===== src/rtl/dm_sba_bus.sv =====
// dm_sba_bus: system bus access engine for the RISC-V debug module.
// Turns sbaddress/sbdata accesses into req/gnt/rvalid bus transactions.
module dm_sba_bus #(
    parameter int unsigned BusWidth = 32
) (
    input  logic                  clk_i,
    input  logic                  rst_ni,
    input  logic                  dmactive_i,
    output logic                  master_req_o,
    output logic [BusWidth-1:0]   master_add_o,
    output logic                  master_we_o,
    output logic [BusWidth-1:0]   master_wdata_o,
    output logic [BusWidth/8-1:0] master_be_o,
    input  logic                  master_gnt_i,
    input  logic                  master_r_valid_i,
    input  logic [BusWidth-1:0]   master_r_rdata_i,
    input  logic                  master_r_err_i,
    input  logic [BusWidth-1:0]   sbaddress_i,
    input  logic                  sbaddress_write_valid_i,
    input  logic                  sbreadonaddr_i,
    input  logic                  sbreadondata_i,
    input  logic                  sbautoincrement_i,
    input  logic [2:0]            sbaccess_i,
    input  logic [BusWidth-1:0]   sbdata_i,
    input  logic                  sbdata_write_valid_i,
    input  logic                  sbdata_read_valid_i,
    output logic [BusWidth-1:0]   sbaddress_o,
    output logic                  sbaddress_update_o,
    output logic [BusWidth-1:0]   sbdata_o,
    output logic                  sbdata_valid_o,
    output logic                  sbbusy_o,
    output logic                  sberror_valid_o,
    output logic [2:0]            sberror_o
);
    localparam int unsigned BeW  = BusWidth / 8;
    localparam int unsigned OffW = $clog2(BeW);

    typedef enum logic [2:0] {
        IDLE, READ, WRITE, WAIT_READ, WAIT_WRITE
    } state_e;

    state_e              state_q, state_d;
    logic [BusWidth-1:0] addr_q, addr_d;
    logic [BusWidth-1:0] data_q, data_d;
    logic [2:0]          size_q, size_d;
    logic                autoinc_q, autoinc_d;
    logic                abort_q, abort_d;

    logic [OffW-1:0]     off;
    logic [OffW+2:0]     shamt;
    logic [BusWidth-1:0] size_mask, addr_inc;
    logic [BeW-1:0]      be;
    logic                go_rd, go_wr, pre_size, pre_align, keep;

    assign off      = addr_q[OffW-1:0];
    assign shamt    = {off, 3'b000};
    assign addr_inc = addr_q + (BusWidth'(1) << size_q);
    assign keep     = dmactive_i && !abort_q;

    assign go_rd = dmactive_i &&
                   ((sbaddress_write_valid_i && sbreadonaddr_i) ||
                    (!sbdata_write_valid_i && sbdata_read_valid_i && sbreadondata_i));
    assign go_wr = dmactive_i && sbdata_write_valid_i &&
                   !(sbaddress_write_valid_i && sbreadonaddr_i);
    assign pre_size = sbaccess_i > 3'(OffW);

    always_comb begin
        pre_align = 1'b0;
        for (int i = 0; i < int'(OffW); i++)
            if (i < int'(sbaccess_i) && sbaddress_i[i]) pre_align = 1'b1;
    end

    // Byte-lane masks derived from the captured size and address offset.
    always_comb begin
        for (int i = 0; i < int'(BeW); i++)
            be[i] = (i >= int'(off)) && (((i - int'(off)) >> size_q) == 0);
        for (int i = 0; i < int'(BusWidth); i++)
            size_mask[i] = ((i / 8) >> size_q) == 0;
    end

    assign sbbusy_o       = state_q != IDLE;
    assign master_req_o   = (state_q == READ) || (state_q == WRITE);
    assign master_we_o    = state_q == WRITE;
    assign master_add_o   = master_req_o ? (addr_q & ~BusWidth'(BeW - 1)) : '0;
    assign master_be_o    = master_req_o ? be : '0;
    assign master_wdata_o = master_we_o ? (data_q << shamt) : '0;

    always_comb begin
        state_d            = state_q;
        addr_d             = addr_q;
        data_d             = data_q;
        size_d             = size_q;
        autoinc_d          = autoinc_q;
        abort_d            = abort_q;
        sberror_valid_o    = 1'b0;
        sberror_o          = 3'd0;
        sbdata_valid_o     = 1'b0;
        sbdata_o           = '0;
        sbaddress_update_o = 1'b0;
        sbaddress_o        = addr_q;
        unique case (state_q)
            IDLE: begin
                if (go_rd || go_wr) begin
                    if (pre_size) begin
                        sberror_valid_o = 1'b1;
                        sberror_o       = 3'd4;
                    end else if (pre_align) begin
                        sberror_valid_o = 1'b1;
                        sberror_o       = 3'd3;
                    end else begin
                        addr_d    = sbaddress_i;
                        data_d    = sbdata_i;
                        size_d    = sbaccess_i;
                        autoinc_d = sbautoincrement_i;
                        abort_d   = 1'b0;
                        state_d   = go_rd ? READ : WRITE;
                    end
                end
            end
            READ, WRITE: begin
                if (!dmactive_i) abort_d = 1'b1;
                if (master_gnt_i)
                    state_d = (state_q == READ) ? WAIT_READ : WAIT_WRITE;
            end
            WAIT_READ, WAIT_WRITE: begin
                if (!dmactive_i) abort_d = 1'b1;
                // A deactivated module still drains the bus, but reports nothing.
                if (master_r_valid_i) begin
                    state_d = IDLE;
                    if (keep && master_r_err_i) begin
                        sberror_valid_o = 1'b1;
                        sberror_o       = 3'd2;
                    end else if (keep) begin
                        if (state_q == WAIT_READ) begin
                            sbdata_valid_o = 1'b1;
                            sbdata_o       = (master_r_rdata_i >> shamt) & size_mask;
                        end
                        if (autoinc_q) begin
                            sbaddress_update_o = 1'b1;
                            sbaddress_o        = addr_inc;
                        end
                    end
                end
            end
            default: state_d = IDLE;
        endcase
    end

    always_ff @(posedge clk_i or negedge rst_ni) begin
        if (!rst_ni) begin
            state_q   <= IDLE;
            addr_q    <= '0;
            data_q    <= '0;
            size_q    <= '0;
            autoinc_q <= 1'b0;
            abort_q   <= 1'b0;
        end else begin
            state_q   <= state_d;
            addr_q    <= addr_d;
            data_q    <= data_d;
            size_q    <= size_d;
            autoinc_q <= autoinc_d;
            abort_q   <= abort_d;
        end
    end
endmodule


===== config.mk =====
export PLATFORM = ihp-sg13g2
export DESIGN_NAME = dm_sba_bus
export DESIGN_NICKNAME = d
export VERILOG_FILES = /design/src/rtl/dm_sba_bus.sv
export SDC_FILE = /design/constraint.sdc
export NUM_CORES = 1
export LEC_CHECK = 0
export BUFFER_PORTS_ARGS = -buffer_cell sg13g2_buf_2
export CORE_ASPECT_RATIO = 1.5
export CORE_UTILIZATION = 40
export DETAILED_ROUTE_END_ITERATION = 10
export HOLD_SLACK_MARGIN = 0.08
export PLACE_DENSITY = 0.66
export SLEW_MARGIN = 25
export SYNTH_ARGS = -nofsm -noshare
export SYNTH_HDL_FRONTEND = slang
export SYNTH_SLANG_ARGS = --single-unit

===== constraint.sdc =====
create_clock -name clk_i -period 1.5 [get_ports clk_i]
set_input_delay 0.15 -clock clk_i [delete_from_list [all_inputs] [get_ports clk_i]]
set_output_delay 0.15 -clock clk_i [all_outputs]
set_load 0.02 [all_outputs]

# == Word-level counts from Yosys, hierarchy flattened ==
# Cells that the tools add are included.
# totals
ff_bits,72
input_bits,111
wordCells,127
# op_classes
add_sub_neg,5
order_cmp,6
eq_ne,10
shift,11
muxes,50
bitwise,3
n_reduce_logical,36
# ops
op,n
$mux W32,12
$logic_not A32 Y1,8
$shr A32 B3 Y32,4
$shr A1 B3 Y32 const A,2
$shr A2 B3 Y32 const A,2
$add A32 B32 Y32,1
$and A32 B32 Y32,1
$shl A1 B3 Y32 const A,1
$shl A32 B5 Y32,1
$shr A32 B5 Y32,1
$mux W3,8
$mux W1,21
$logic_and A1 B1 Y1,13
$ne A2 B2 Y1 const B,6
$reduce_and A5 Y1,2
$pmux W3 S3,1
$mux W2,4
$eq A3 B2 Y1 const B,2
$lt A1 B3 Y1 const A,2
$pmux W3 S2,1
$sub A1 B2 Y3 const A,2
$sub A2 B2 Y3 const A,2
$ge A1 B2 Y1 const A,2
$mux W4,1
14 further kinds,21

# == Logic depth before layout (Yosys ltp) ==
# Gate-level depths: netlist (run 1).
# depth
ltp_word,10
ltp_mapped,10

# == Worst setup path after synthesis (run 1) ==
# Ideal clock, no wire load.
# synth_timing
path_kind,reg-to-output
startpoint,register state_q[0]
endpoint,output port sbaddress_o[18]
arrival_ns,1.316
setup_slack_ns,0.034
path_stages_with_launch,10
path_buffers,2
path_cell_list,dfrbpq_1 -> buf_16 -> or2_1 -> o21ai_1 -> nand2_2 -> inv_4 -> and3_1 -> buf_8 -> nand4_1 -> xnor2_1
# synth_via
elab_chain_cells,3
elab_cells_between_ends,4
# synth_rtl
element,line,rtl
start: declaration,42,"state_e state_q, state_d;"
start signal: assignment,158,state_q <= state_d;
$eq A3 B2 Y1 or $eq A3 B3 Y1 (tied branches),101,unique case (state_q)
$reduce_or A2 Y1 *,101,
$mux W32 *,101,
end: declaration,27,"output logic [BusWidth-1:0] sbaddress_o,"
# Mark *: on every way between the ends. The rest lies on a longest branch, timed or not.

# == Final worst setup path (run 1) ==
# layout_timing
startpoint,register abort_q
endpoint,output port sbaddress_o[11]
# layout_via
elab_chain_cells,6
elab_cells_between_ends,7
# layout_rtl
element,line,rtl
start: declaration,47,"logic abort_q, abort_d;"
start signal: assignment,163,abort_q <= abort_d;
$logic_not A1 Y1 *,58,assign keep = dmactive_i && !abort_q;
$logic_and A1 B1 Y1 *,58,
$mux W32 or $logic_and A1 B1 Y1 (tied branches),"133, 130",
$mux W32 *,130,if (keep && master_r_err_i) begin
$mux W32 *,128,if (master_r_valid_i) begin
$mux W32 *,101,
# Marks and branches as above.

==> summary.md, run 1 <==
| Metric | Value |
|---|---|
| Fillers | 1,002 |
| DIE AREA | 35,800 um^2 |
| Flop pwr share | 34.9% |
| Max Root-Sink Buffers | 2 |
| GP Congestion | 0.612 |
| CTS H-Tree Depth | 4 |
| Status | finished with violations |
| CTS tree | done |
| Skew final | 0.00528 ns |
| Initial core utilization | 40.8% |
| Internal Pwr Total | 0.00846 W |
| Setup crit start kind | flip-flop |
| Hold Crit Endpoint | data_q[27]$_DFFE_PN0P_ |
| Slew at the pin with the worst max-slew slack | 0.240 ns |
| CTS clock-pin slew for the worst setup and hold paths | 0.03 ns |
| Pins over their fanout limit | 1 |
| Worst-skew pair later-pin latency | 0.29 ns |
| #FFs+latches synth | 72 |
| Port bufs | 249 |
| Clk root buf | buf_8 |
| DRT antenna net count | 0 |
| Final #Nets | 1,152 |
| Detailed Route WL | 31,400 um |
| Max cap viols | 0 |
| Worst Setup End Kind | output pin |
| I/O pins | 252 |
| Largest net degree at the start of global routing | 17 |
| Peak per-stage delay on the critical path | 0.19 ns |
| Synth Instances | 596 |
| Gr usage total | 11.1% |
| Die H | 223 um |
| Synth warn | 1 |
| Area Overhead vs Synth | 66.0% |
| Crit Path Category | reg -> out |
| Comb pwr share | 47.0% |
| Max Used Layer | Metal5 |
| Hold wc startpoint | sbdata_i[27] |
| Final slew viol count | 0 |
| Commonest cells in the netlist | 101 x mux2_1, 82 x nor2_1, 72 x dfrbpq_1 |
| Reg2Reg Depth | 11 |
| Worst hold path class | in -> reg |
| Top_reg_cell synth | dfrbpq_1 |
| Sink Count | 72 |
| Worst Path Arrival | 1.69 ns |
| Drt first-iter violations | 474 |
| Slowest CP cell | nand3b_1 |
| Utilization after layout | 67.7% |
| Antenna Cells | 0 |
| Initial antenna violation count | 0 |
| CTS buffer count | 17 |
| Critical Path RT | 1.35 ns |
| WHS | 0.0896 ns |
| Core area | 23,100 um^2 |
| Max frequency | 542 MHz |
| Synth area leaders | dfrbpq_1 37%, mux2_1 19%, and2_1 6.8% |
| # setup viols final | 73 |
| GRT overflow | 0 |
| Hold path cells | 2 |
| Fraction of layout cells with a size suffix above 1 | 40.4% |
| Power per cell area | 812 nW/um^2 |
| Remaining DRCs | 0 |
| Top delay family on crit path | simple AND/OR/NAND/NOR gates |
| Number of global-route vias before repair | 5,901 |
| Syn_area_per_cell | 15.8 um^2 |
| Min Tclk post-route | 1.84 ns |
| R2R Setup Slk | 0.02 ns |
| Synthesized cell area | 9430 um^2 |
| Tap cell count | 0 |
| Failing checks | fanout limit, setup timing |
| Metal2 Wirelength | 16,900 um |
| RSZ-0062 raised after global routing | true |
| Critical-path cell list | nand3b_1 -> nor3_2 -> buf_2 -> buf_1 -> nand3b_1 -> o21ai_1 -> buf_4 -> nand4_1 -> xnor2_1 -> buf_2 |
| Crit share post-route | 123% |
| Sequential share of the synthesized area | 37.4% |
| Share of the synthesized area in the top cell type | 37.4% |
| Row count | 49 |
| Leakage power | 648 nW |
| Metal4 WL post-DR | 1350 um |
| Most frequent cell after synthesis | mux2_1 |
| Clk pwr share | 18.1% |
| Routed WL per cell | 29.9 um |
| Sw Ratio | 33.4% |
| Crit path max fanout | 8 |
| Vias | 6,101 |
| Leading area contributor after synthesis | dfrbpq_1 |
| Final Hold Fails | 0 |
| Final worst slack | -0.344 ns |
| Reg-to-Reg Start | state_q[1]$_DFFE_PN0P_ |
| Vias per cell | 5.83 |
| Die Width | 160 um |
| Detail Route Metal3 WL | 13,100 um |
| Switching pwr | 0.00425 W |
| Drt first pass iters | 5 |
| Worst IR Drop VDD | 14,100 uV |
| Worst path bufs/invs | 4 |
| Post-synth cell types | 35 |
| First-pass GRT wire length | 44,400 um |
| Slew headroom | 90.4% |
| R2r endpoint | data_q[11]$_DFFE_PN0P_ |
| DPL Wire Length | 22,600 um |
[cells by family (layout without fill, tap and decap cells)]
group                     count (synthesis)  in the layout  share of synthesized area, %
other                                     1              2                        0.0770
buffers and inverters                    66            516                          6.91
AOI/OAI and AO/OA                        66             66                          6.94
muxes                                   101            101                          19.4
xor gates and xnor gates                 33             33                          5.08
and+or+nand+nor                         257            257                          24.2
DFF                                      72             72                          37.4
[cell type report]
cell class / count / area [um^2] / share of cell area (%)
Clock inverter: 8 / 43.5 / 0.278
Timing Repair Buffer: 478 / 5650 / 36.1
Tie cell: 2 / 14.5 / 0.0927
Clock buffer: 17 / 749 / 4.79
Sequential cell: 72 / 3540 / 22.6
Inverter: 13 / 102 / 0.649
Multi-Input combinational cell: 457 / 5560 / 35.5
[how the worst max path moves through the flow]
| stage | from | endpoint | slack, ns | cells past startpoint |
|---|---|---|---|---|
| floorplan | state_q[0]$_DFFE_PN0P_ | sbaddress_o[18] | 0.03 | 9 |
| global placement | dmactive_i | sbaddress_o[14] | -0.01 | 9 |
| detailed placement | dmactive_i | sbaddress_o[14] | -0.06 | 9 |
| CTS | abort_q$_DFFE_PN0P_ | sbaddress_o[28] | -0.34 | 8 |
| global route | abort_q$_DFFE_PN0P_ | sbaddress_o[11] | -0.44 | 10 |
| finish | abort_q$_DFFE_PN0P_ | sbaddress_o[11] | -0.34 | 10 |
[sequential cells by signal, indices dropped and copies added (netlist names)]
register   count
addr_q        32
data_q        32
abort_q        1
size_q         3
autoinc_q      1
state_q        3
[repair_timing]
| item | in CTS | in global routing |
|---|---|---|
| setup buffers | 21 | 53 |
| pin swaps | 66 | 41 |
| resized for setup | 100 | 99 |
| hold buffers | 65 | 0 |
| hold endpoints to repair | 67 | 0 |
| gates cloned | 0 | 0 |
| endpoints found under the setup margin | 105 | 125 |
[through the flow]
stage / area (um^2) / total power [W] / setup slack, ns / setup TNS, ns / cells
3_5_place_dp: 12100 / 0.00930 / -0.0588 / -0.201 / 899
3_3_place_gp: 12100 / 0.00919 / -0.0127 / -0.0165 / 899
2_1_floorplan: 9440 / 0.00750 / 0.0339 / 0 / 597
6_report: 15700 / 0.0127 / -0.344 / -10.73 / 1047
5_1_grt: 15700 / 0.0133 / -0.436 / -19.93 / 1047
4_1_cts: 14800 / 0.0119 / -0.339 / -11.73 / 1008
[worst register-to-register path, stage delays in order, from the launching register on]
cell and delay, ns:
dfrbpq_2 0.19, buf_8 0.08, buf_8 0.07, buf_16 0.07
buf_8 0.07, nor2_2 0.07, nand2_2 0.07, or2_2 0.18
nor2b_2 0.09, buf_4 0.18, buf_8 0.12, mux2_1 0.17
[power groups by stage]
stage | combinational (W) | clock, W | sequential [W]
final | 0.00597 | 0.00230 | 0.00444
after global routing | 0.00636 | 0.00240 | 0.00453
after CTS | 0.00520 | 0.00232 | 0.00441
after detailed placement | 0.00488 | 0 | 0.00442
after global placement | 0.00479 | 0 | 0.00439
after floorplan | 0.00326 | 0 | 0.00424
[layer usage]
layer	GRT usage (%)	up-vias
Metal5	0	-
Metal4	0.0907	2
Metal3	16.1	225
Metal2	30.2	2882
Metal1	-	2992
[cell usage in the layout, fill, tap and decap left out, types with 23 or more instances in the layout]
cell / instances
nor3_2: 23
and2_1: 70
buf_8: 61
mux2_1: 101
buf_1: 92
dlygate4sd3_1: 65
a21oi_1: 26
nor2_2: 25
nor2_1: 57
xnor2_1: 28
buf_2: 247
dfrbpq_1: 65
Power figures use the tool's default switching activity.
==> run 2: changes to the inputs <==
==> constraint.sdc (replaced) <==
create_clock -name clk_i -period 1.5 [get_ports clk_i]
set_input_delay 0.3 -clock clk_i [delete_from_list [all_inputs] [get_ports clk_i]]
set_output_delay 0.3 -clock clk_i [all_outputs]
set_load 0.02 [all_outputs]
==> run 2 against run 1 <==
  * The run still ends with fanout limit, setup timing unresolved
  * Via count down 1.6%
  * Global-route usage down 0.083 points
  * Worst setup slack worse by 0.11 ns
  * Wire length down 1.2%
  * Die area unchanged
  * Critical endpoint is now sbaddress_o[18]
==> summary.md, run 2 (synthesis gave the netlist of run 1 again) <==
| Metric | Value |
|---|---|
| Max Root-Sink Buffers | 2 (unchanged) |
| Final #Nets | 1,117 (-3.0%) |
| Status | finished with violations |
| I/O pins | 252 (unchanged) |
| Worst hold path class | in -> reg |
| CTS tree | done |
| GRT overflow | 0 (unchanged) |
| Min Tclk post-route | 1.95 ns (+0.111 ns) |
| Sink Count | 72 (unchanged) |
| Final worst slack | -0.454 ns (-0.111 ns) |
| RSZ-0062 raised after global routing | true |
| Vias per cell | 5.89 (+1.1%) |
| Sw Ratio | 32.2% (-1.2 points) |
| Multi-input gate area | 5620 um^2 (+1.2%) |
| Worst Path Arrival | 1.65 ns (-0.04 ns) |
| Routed WL per cell | 30.4 um (+1.5%) |
| Initial core utilization | 40.8% (unchanged) |
| # setup viols final | 153 (+110%) |
| First-pass GRT wire length | 43,900 um (-1.1%) |
| Remaining DRCs | 0 (unchanged) |
| Area Overhead vs Synth | 69.0% |
| Worst IR Drop VDD | 23,600 uV (+67%) |
| Core area | 23,100 um^2 (unchanged) |
| Vias | 6,004 (-1.6%) |
| DRT antenna net count | 0 (unchanged) |
| Fin Setup TNS | -28.88 ns (-18.15 ns) |
| Port bufs | 249 (unchanged) |
| Register area | 3540 um^2 (unchanged) |
| Internal Pwr Total | 0.00929 W (+9.8%) |
| Comb pwr share | 51.1% (+4.1 points) |
| Setup crit start kind | flip-flop |
| Top flop regs | addr_q: 32 flops, data_q: 32 flops |
| Max frequency | 512 MHz (-5.7%) |
| Die Width | 160 um (unchanged) |
| Final Hold Fails | 0 (unchanged) |
| CTS clock-pin slew for the worst setup and hold paths | 0.03 ns (about the same) |
| Flop pwr share | 31.9% (-3.0 points) |
| Initial antenna violation count | 0 (unchanged) |
| Antenna Cells | 0 (unchanged) |
| CP Launch Point | addr_q[2]$_DFFE_PN0P_ |
| CTS Hold Buffers Added | 0 (-100%) |
| GP Congestion | 0.622 (+1.6%) |
| Pins over their fanout limit | 1 (unchanged) |
| Crit Path Category | reg -> out |
| Hold wc startpoint | sbdata_i[19] |
| Drt first pass iters | 4 (-1) |
| Final slew viol count | 0 (unchanged) |
| Slew at the pin with the worst max-slew slack | 0.226 ns (-0.0144 ns) |
| Commonest cells after routing, fill and taps aside | 225 x buf_2, 107 x buf_1, 101 x mux2_1, 91 x buf_8 |
| Final Cell Area | 15,900 um^2 (+1.8%) |
| Power per cell area | 860 nW/um^2 (+6.0%) |
| Crit path max fanout | 6 (-2) |
| Placed Area | 12,400 um^2 (+2.7%) |
| Slew headroom | 91.0% (+0.57 points) |
| DIE AREA | 35,800 um^2 (unchanged) |
| Largest net degree at the start of global routing | 17 (unchanged) |
| Detailed Route WL | 31,000 um (-1.2%) |
| Failing checks | fanout limit, setup timing |
| Fraction of layout cells with a size suffix above 1 | 45.6% (+5.2 points) |
| Gr usage total | 11.0% (-0.083 points) |
| Number of global-route vias before repair | 5,952 (+0.86%) |
| CTS H-Tree Depth | 4 (unchanged) |
| Fillers | 1,061 (+5.9%) |
| Critical Path RT | 1.20 ns (-0.15 ns) |
| Drt first-iter violations | 338 (-29%) |
| Leakage power | 636 nW (-1.8%) |
| Reg-to-Reg Start | state_q[1]$_DFFE_PN0P_ |
| Row count | 49 (unchanged) |
| Clk pwr share | 17.1% (-1.0 points) |
| Die H | 223 um (unchanged) |
| Skew final | 0.00757 ns (+0.00230 ns) |
| Switching pwr | 0.00442 W (+4.0%) |
| Tap cell count | 0 (unchanged) |
| Worst Setup End Kind | output pin |
| Commonest non-fill, non-tap cell in the layout | buf_2 |
| Worst-skew pair later-pin latency | 0.30 ns (about the same) |
| DPL Wire Length | 23,600 um (+4.5%) |
| Crit share post-route | 130% (+7.4 points) |
| Clk root buf | buf_8 |
| Max cap viols | 0 (unchanged) |
| CTS buffer count | 17 (unchanged) |
## run 2: cell types whose count changed in the layout (fill, tap and decap cells not counted), moves of 2 or more
cell / change
buf_8: +30
inv_2: -3
buf_16: +14
nor2_2: +16
buf_1: +15
dlygate4sd3_1: -65
nand2_2: -2
buf_2: -22
nor2_1: -16
and2_2: +5
and2_1: -5
inv_8: +2
nand2_1: +2
## run 2: metrics by stage
stage	power (W)	hold WS (ns)	std cells	utilization, %	worst slack (ns)
after floorplan	0.00751	0.294	597	-	-0.0947
after global placement	0.00939	0.309	934	53.8	-0.222
after detailed placement	0.00950	0.310	934	53.8	-0.276
after CTS	0.0127	0.164	1008	63.2	-0.416
after global routing	0.0144	0.160	1019	69.0	-0.576
final	0.0137	0.193	1019	69.0	-0.454
## run 2: critical path: stages (launching register included)
cell and delay (ns):
dfrbpq_2 0.20, buf_2 0.09, o21ai_1 0.07, nand2_1 0.08
a221oi_1 0.09, buf_2 0.12, o21ai_1 0.15, buf_2 0.16
nand4_1 0.15, xnor2_1 0.14, buf_2 0.12
## run 2: worst paths after layout
| kind | to | slack, ns | cells after the start |
|---|---|---|---|
| setup reg to reg | data_q[30]$_DFFE_PN0P_ | -0.05 | 13 |
| hold / removal | data_q[19]$_DFFE_PN0P_ | 0.19 | 2 |
| max in group asynchronous | size_q[0]$_DFFE_PN0P_ | 0.82 | 3 |
| min in group asynchronous | addr_q[9]$_DFFE_PN0P_ | 0.24 | 1 |
| setup / recovery | sbaddress_o[18] | -0.45 | 10 |
| hold reg to reg | data_q[16]$_DFFE_PN0P_ | 0.32 | 1 |
## run 2: power by group through the flow
stage / clock network, W / logic (W) / registers, W
global placement: 0 / 0.00505 / 0.00433
floorplan: 0 / 0.00326 / 0.00424
detailed placement: 0 / 0.00514 / 0.00436
finish: 0.00234 / 0.00700 / 0.00437
global route: 0.00246 / 0.00745 / 0.00446
CTS: 0.00238 / 0.00598 / 0.00436
## run 2: what timing repair did
action | CTS | global route
gates resized for setup | 141 | 151
setup endpoints to repair | 135 | 137
pin swaps | 80 | 48
setup buffers | 58 | 24
## run 2: final cells by class
type	count	share of cell area, %
flip-flops and latches	72	22.2
clock inverters	8	0.273
repair buffers	443	36.3
multi-input cells	457	35.3
clock buffers	24	5.02
inverters	13	0.797
tie cells	2	0.0911
## run 2: layer usage
metal   vias to the layer above  global-route usage (%)  routed length (um)
Metal1                     2941                       -                   -
Metal2                     2784                    29.0               16500
Metal3                      279                    16.1               12700
Metal4                        0                   0.842                1830
Metal5                        -                       0                   0
==> run 3: changes to the inputs <==
Settings changed: BUFFER_PORTS_ARGS -buffer_cell sg13g2_buf_2 to -buffer_cell sg13g2_buf_4.
==> run 3 against run 2 <==
  * The flow still finishes with violations (fanout limit, setup timing)
  * Via count about the same
  * Critical path depth unchanged
  * Fmax fell by 1.9%
  * Combinational power increased by 13%
  * Global-route usage is 0.72 points higher
  * Clock skew decreased by 0.0029 ns
  * Worst hold slack improved by 0.0028 ns
  * Sequential power about the same
  * Critical path type unchanged
  * Critical endpoint is now sbaddress_o[20]
  * Largest power group unchanged
==> summary.md, run 3 (synthesis gave the netlist of run 1 again) <==
| Metric | Value |
|---|---|
| # setup viols final | 133 (-13%) |
| Max Root-Sink Buffers | 2 (unchanged) |
| WHS | 0.195 ns (+0.00281 ns) |
| Crit-path most repeated cell | buf_2 |
| CTS clock-pin slew for the worst setup and hold paths | 0.03 ns (about the same) |
| CTS Hold Buffers Added | 0 (unchanged) |
| DPL Wire Length | 24,300 um (+2.9%) |
| Peak per-stage delay on the critical path | 0.20 ns (about the same) |
| Detailed Route WL | 32,000 um (+3.5%) |
| DRT antenna net count | 0 (unchanged) |
| Final Cell Area | 17,600 um^2 (+10%) |
| Routed WL per cell | 31.2 um (+2.7%) |
| Remaining DRCs | 0 (unchanged) |
| Area Overhead vs Synth | 86.1% |
| Drt first pass iters | 4 (unchanged) |
| DIE AREA | 35,800 um^2 (unchanged) |
| Setup crit start kind | flip-flop |
| Status | finished with violations |
| Number of global-route vias before repair | 6,170 (+3.7%) |
| Worst IR Drop VDD | 16,100 uV (-32%) |
| Critical-path cell list | or2_1 -> o21ai_1 -> buf_2 -> nand2_2 -> inv_4 -> and3_1 -> buf_2 -> nand4_1 -> xnor2_1 -> buf_4 |
| Port bufs | 249 (unchanged) |
| Tap cell count | 0 (unchanged) |
| CTS buffer count | 17 (unchanged) |
| Initial antenna violation count | 0 (unchanged) |
| Worst Path Arrival | 1.69 ns (+0.04 ns) |
| Placed Area | 13,900 um^2 (+11%) |
| Final worst slack | -0.491 ns (-0.0373 ns) |
| First-pass GRT wire length | 46,700 um (+6.4%) |
| Commonest cells after routing, fill and taps aside | 160 x buf_4, 145 x buf_8, 107 x buf_1, 101 x mux2_1, 64 x and2_1 |
| Die Width | 160 um (unchanged) |
| Vias | 6,001 (-0.050%) |
| Slew headroom | 89.9% (-1.1 points) |
| CTS tree | done |
| Final slew viol count | 0 (unchanged) |
| Skew final | 0.00468 ns (-0.00290 ns) |
| Drt first-iter violations | 344 (+1.8%) |
| GRT overflow | 0 (unchanged) |
| Pins over their fanout limit | 1 (unchanged) |
| Max cap viols | 0 (unchanged) |
| Final Hold Fails | 0 (unchanged) |
| Crit path max fanout | 6 (unchanged) |
| Leakage power | 591 nW (-7.1%) |
| Worst hold path class | in -> reg |
| R2R Setup Slk | 0.03 ns (+0.08 ns) |
| Reg-to-Reg Start | state_q[0]$_DFFE_PN0P_ |
| Slowest CP cell | dfrbpq_2 |
| I/O pins | 252 (unchanged) |
| CTS H-Tree Depth | 4 (unchanged) |
| Crit share post-route | 133% (+2.5 points) |
| Final #Nets | 1,132 (+1.3%) |
| Sink Count | 72 (unchanged) |
| Min Tclk post-route | 1.99 ns (+0.0373 ns) |
| Crit Path Category | reg -> out |
| Critical Path RT | 1.20 ns (about the same) |
| Commonest non-fill, non-tap cell in the layout | buf_4 |
| Die H | 223 um (unchanged) |
| Power per cell area | 828 nW/um^2 (-3.8%) |
| Core area | 23,100 um^2 (unchanged) |
| Largest net degree at the start of global routing | 17 (unchanged) |
| CP Launch Point | state_q[0]$_DFFE_PN0P_ |
| Worst Setup End Kind | output pin |
| Clk root buf | buf_8 |
| Failing checks | fanout limit, setup timing |
| Fillers | 907 (-15%) |
| Worst-skew pair later-pin latency | 0.30 ns (about the same) |
| GP Congestion | 0.627 (+0.82%) |
| Initial core utilization | 40.8% (unchanged) |
| Max frequency | 502 MHz (-1.9%) |
| Slew at the pin with the worst max-slew slack | 0.253 ns (+0.0271 ns) |
| Gr usage total | 11.8% (+0.72 points) |
| Vias per cell | 5.84 (-0.83%) |
| RSZ-0062 raised after global routing | true |
| Fraction of layout cells with a size suffix above 1 | 46.5% (+0.91 points) |
| Top flop regs | addr_q: 32 flops, data_q: 32 flops |
| Row count | 49 (unchanged) |
| Antenna Cells | 0 (unchanged) |
| Hold wc startpoint | sbdata_i[18] |
-- run 3: layout make-up --
class,count,area (um^2),share of cell area [%]
Clock inverter,8,43.5,0.248
Inverter,13,143,0.817
Tie cell,2,14.5,0.0827
Sequential cell,72,3550,20.2
Multi-Input combinational cell,457,5620,32.0
Timing Repair Buffer,458,7430,42.3
Clock buffer,17,749,4.27
-- run 3: worst paths after layout --
kind / to / cells past startpoint
max in group asynchronous: data_q[15]$_DFFE_PN0P_ / 3
hold / removal: data_q[18]$_DFFE_PN0P_ / 2
setup reg to reg: addr_q[8]$_DFFE_PN0P_ / 12
setup / recovery: sbaddress_o[20] / 10
hold reg to reg: data_q[18]$_DFFE_PN0P_ / 1
min in group asynchronous: addr_q[8]$_DFFE_PN0P_ / 1
-- run 3: what timing repair did --
item / in CTS / in global routing
setup buffers: 62 / 33
cloned: 0 / 0
setup endpoints to repair: 137 / 200
gates resized for setup: 258 / 111
pin swaps: 99 / 44
-- run 3: worst max-delay path, delay by kind of cell (launching register included) --
kind | cells | cell delay [ns]
buffers and inverters | 4 | 0.42
AND/OR/NAND/NOR | 4 | 0.50
flip-flops | 1 | 0.20
AO/OA/AOI/OAI | 1 | 0.13
XOR/XNOR | 1 | 0.14
-- run 3: report_power, final --
| part | switching [W] | internal, W |
|---|---|---|
| Sequential | 0.000489 | 0.00389 |
| Clock | 0.000663 | 0.00161 |
| Combinational | 0.00340 | 0.00448 |
-- run 3: metrics by stage --
| step | cells | utilization, % | setup TNS (ns) | worst slack [ns] | total power (W) |
|---|---|---|---|---|---|
| finish | 1027 | 75.9 | -23.33 | -0.491 | 0.0145 |
| global route | 1027 | 75.9 | -37.15 | -0.616 | 0.0152 |
| CTS | 1021 | 72.5 | -22.02 | -0.479 | 0.0139 |
| detailed placement | 950 | 60.0 | -8.12 | -0.263 | 0.0101 |
| global placement | 950 | 60.0 | -7.22 | -0.240 | 0.00998 |
| floorplan | 597 | - | -0.718 | -0.0947 | 0.00751 |
-- run 3: metal layers --
| metal | wire, um | vias to the layer above | GRT usage (%) |
|---|---|---|---|
| Metal5 | 0 | - | 0 |
| Metal4 | 1240 | 0 | 0.609 |
| Metal3 | 13000 | 188 | 16.7 |
| Metal2 | 17800 | 2842 | 31.8 |
| Metal1 | - | 2971 | - |
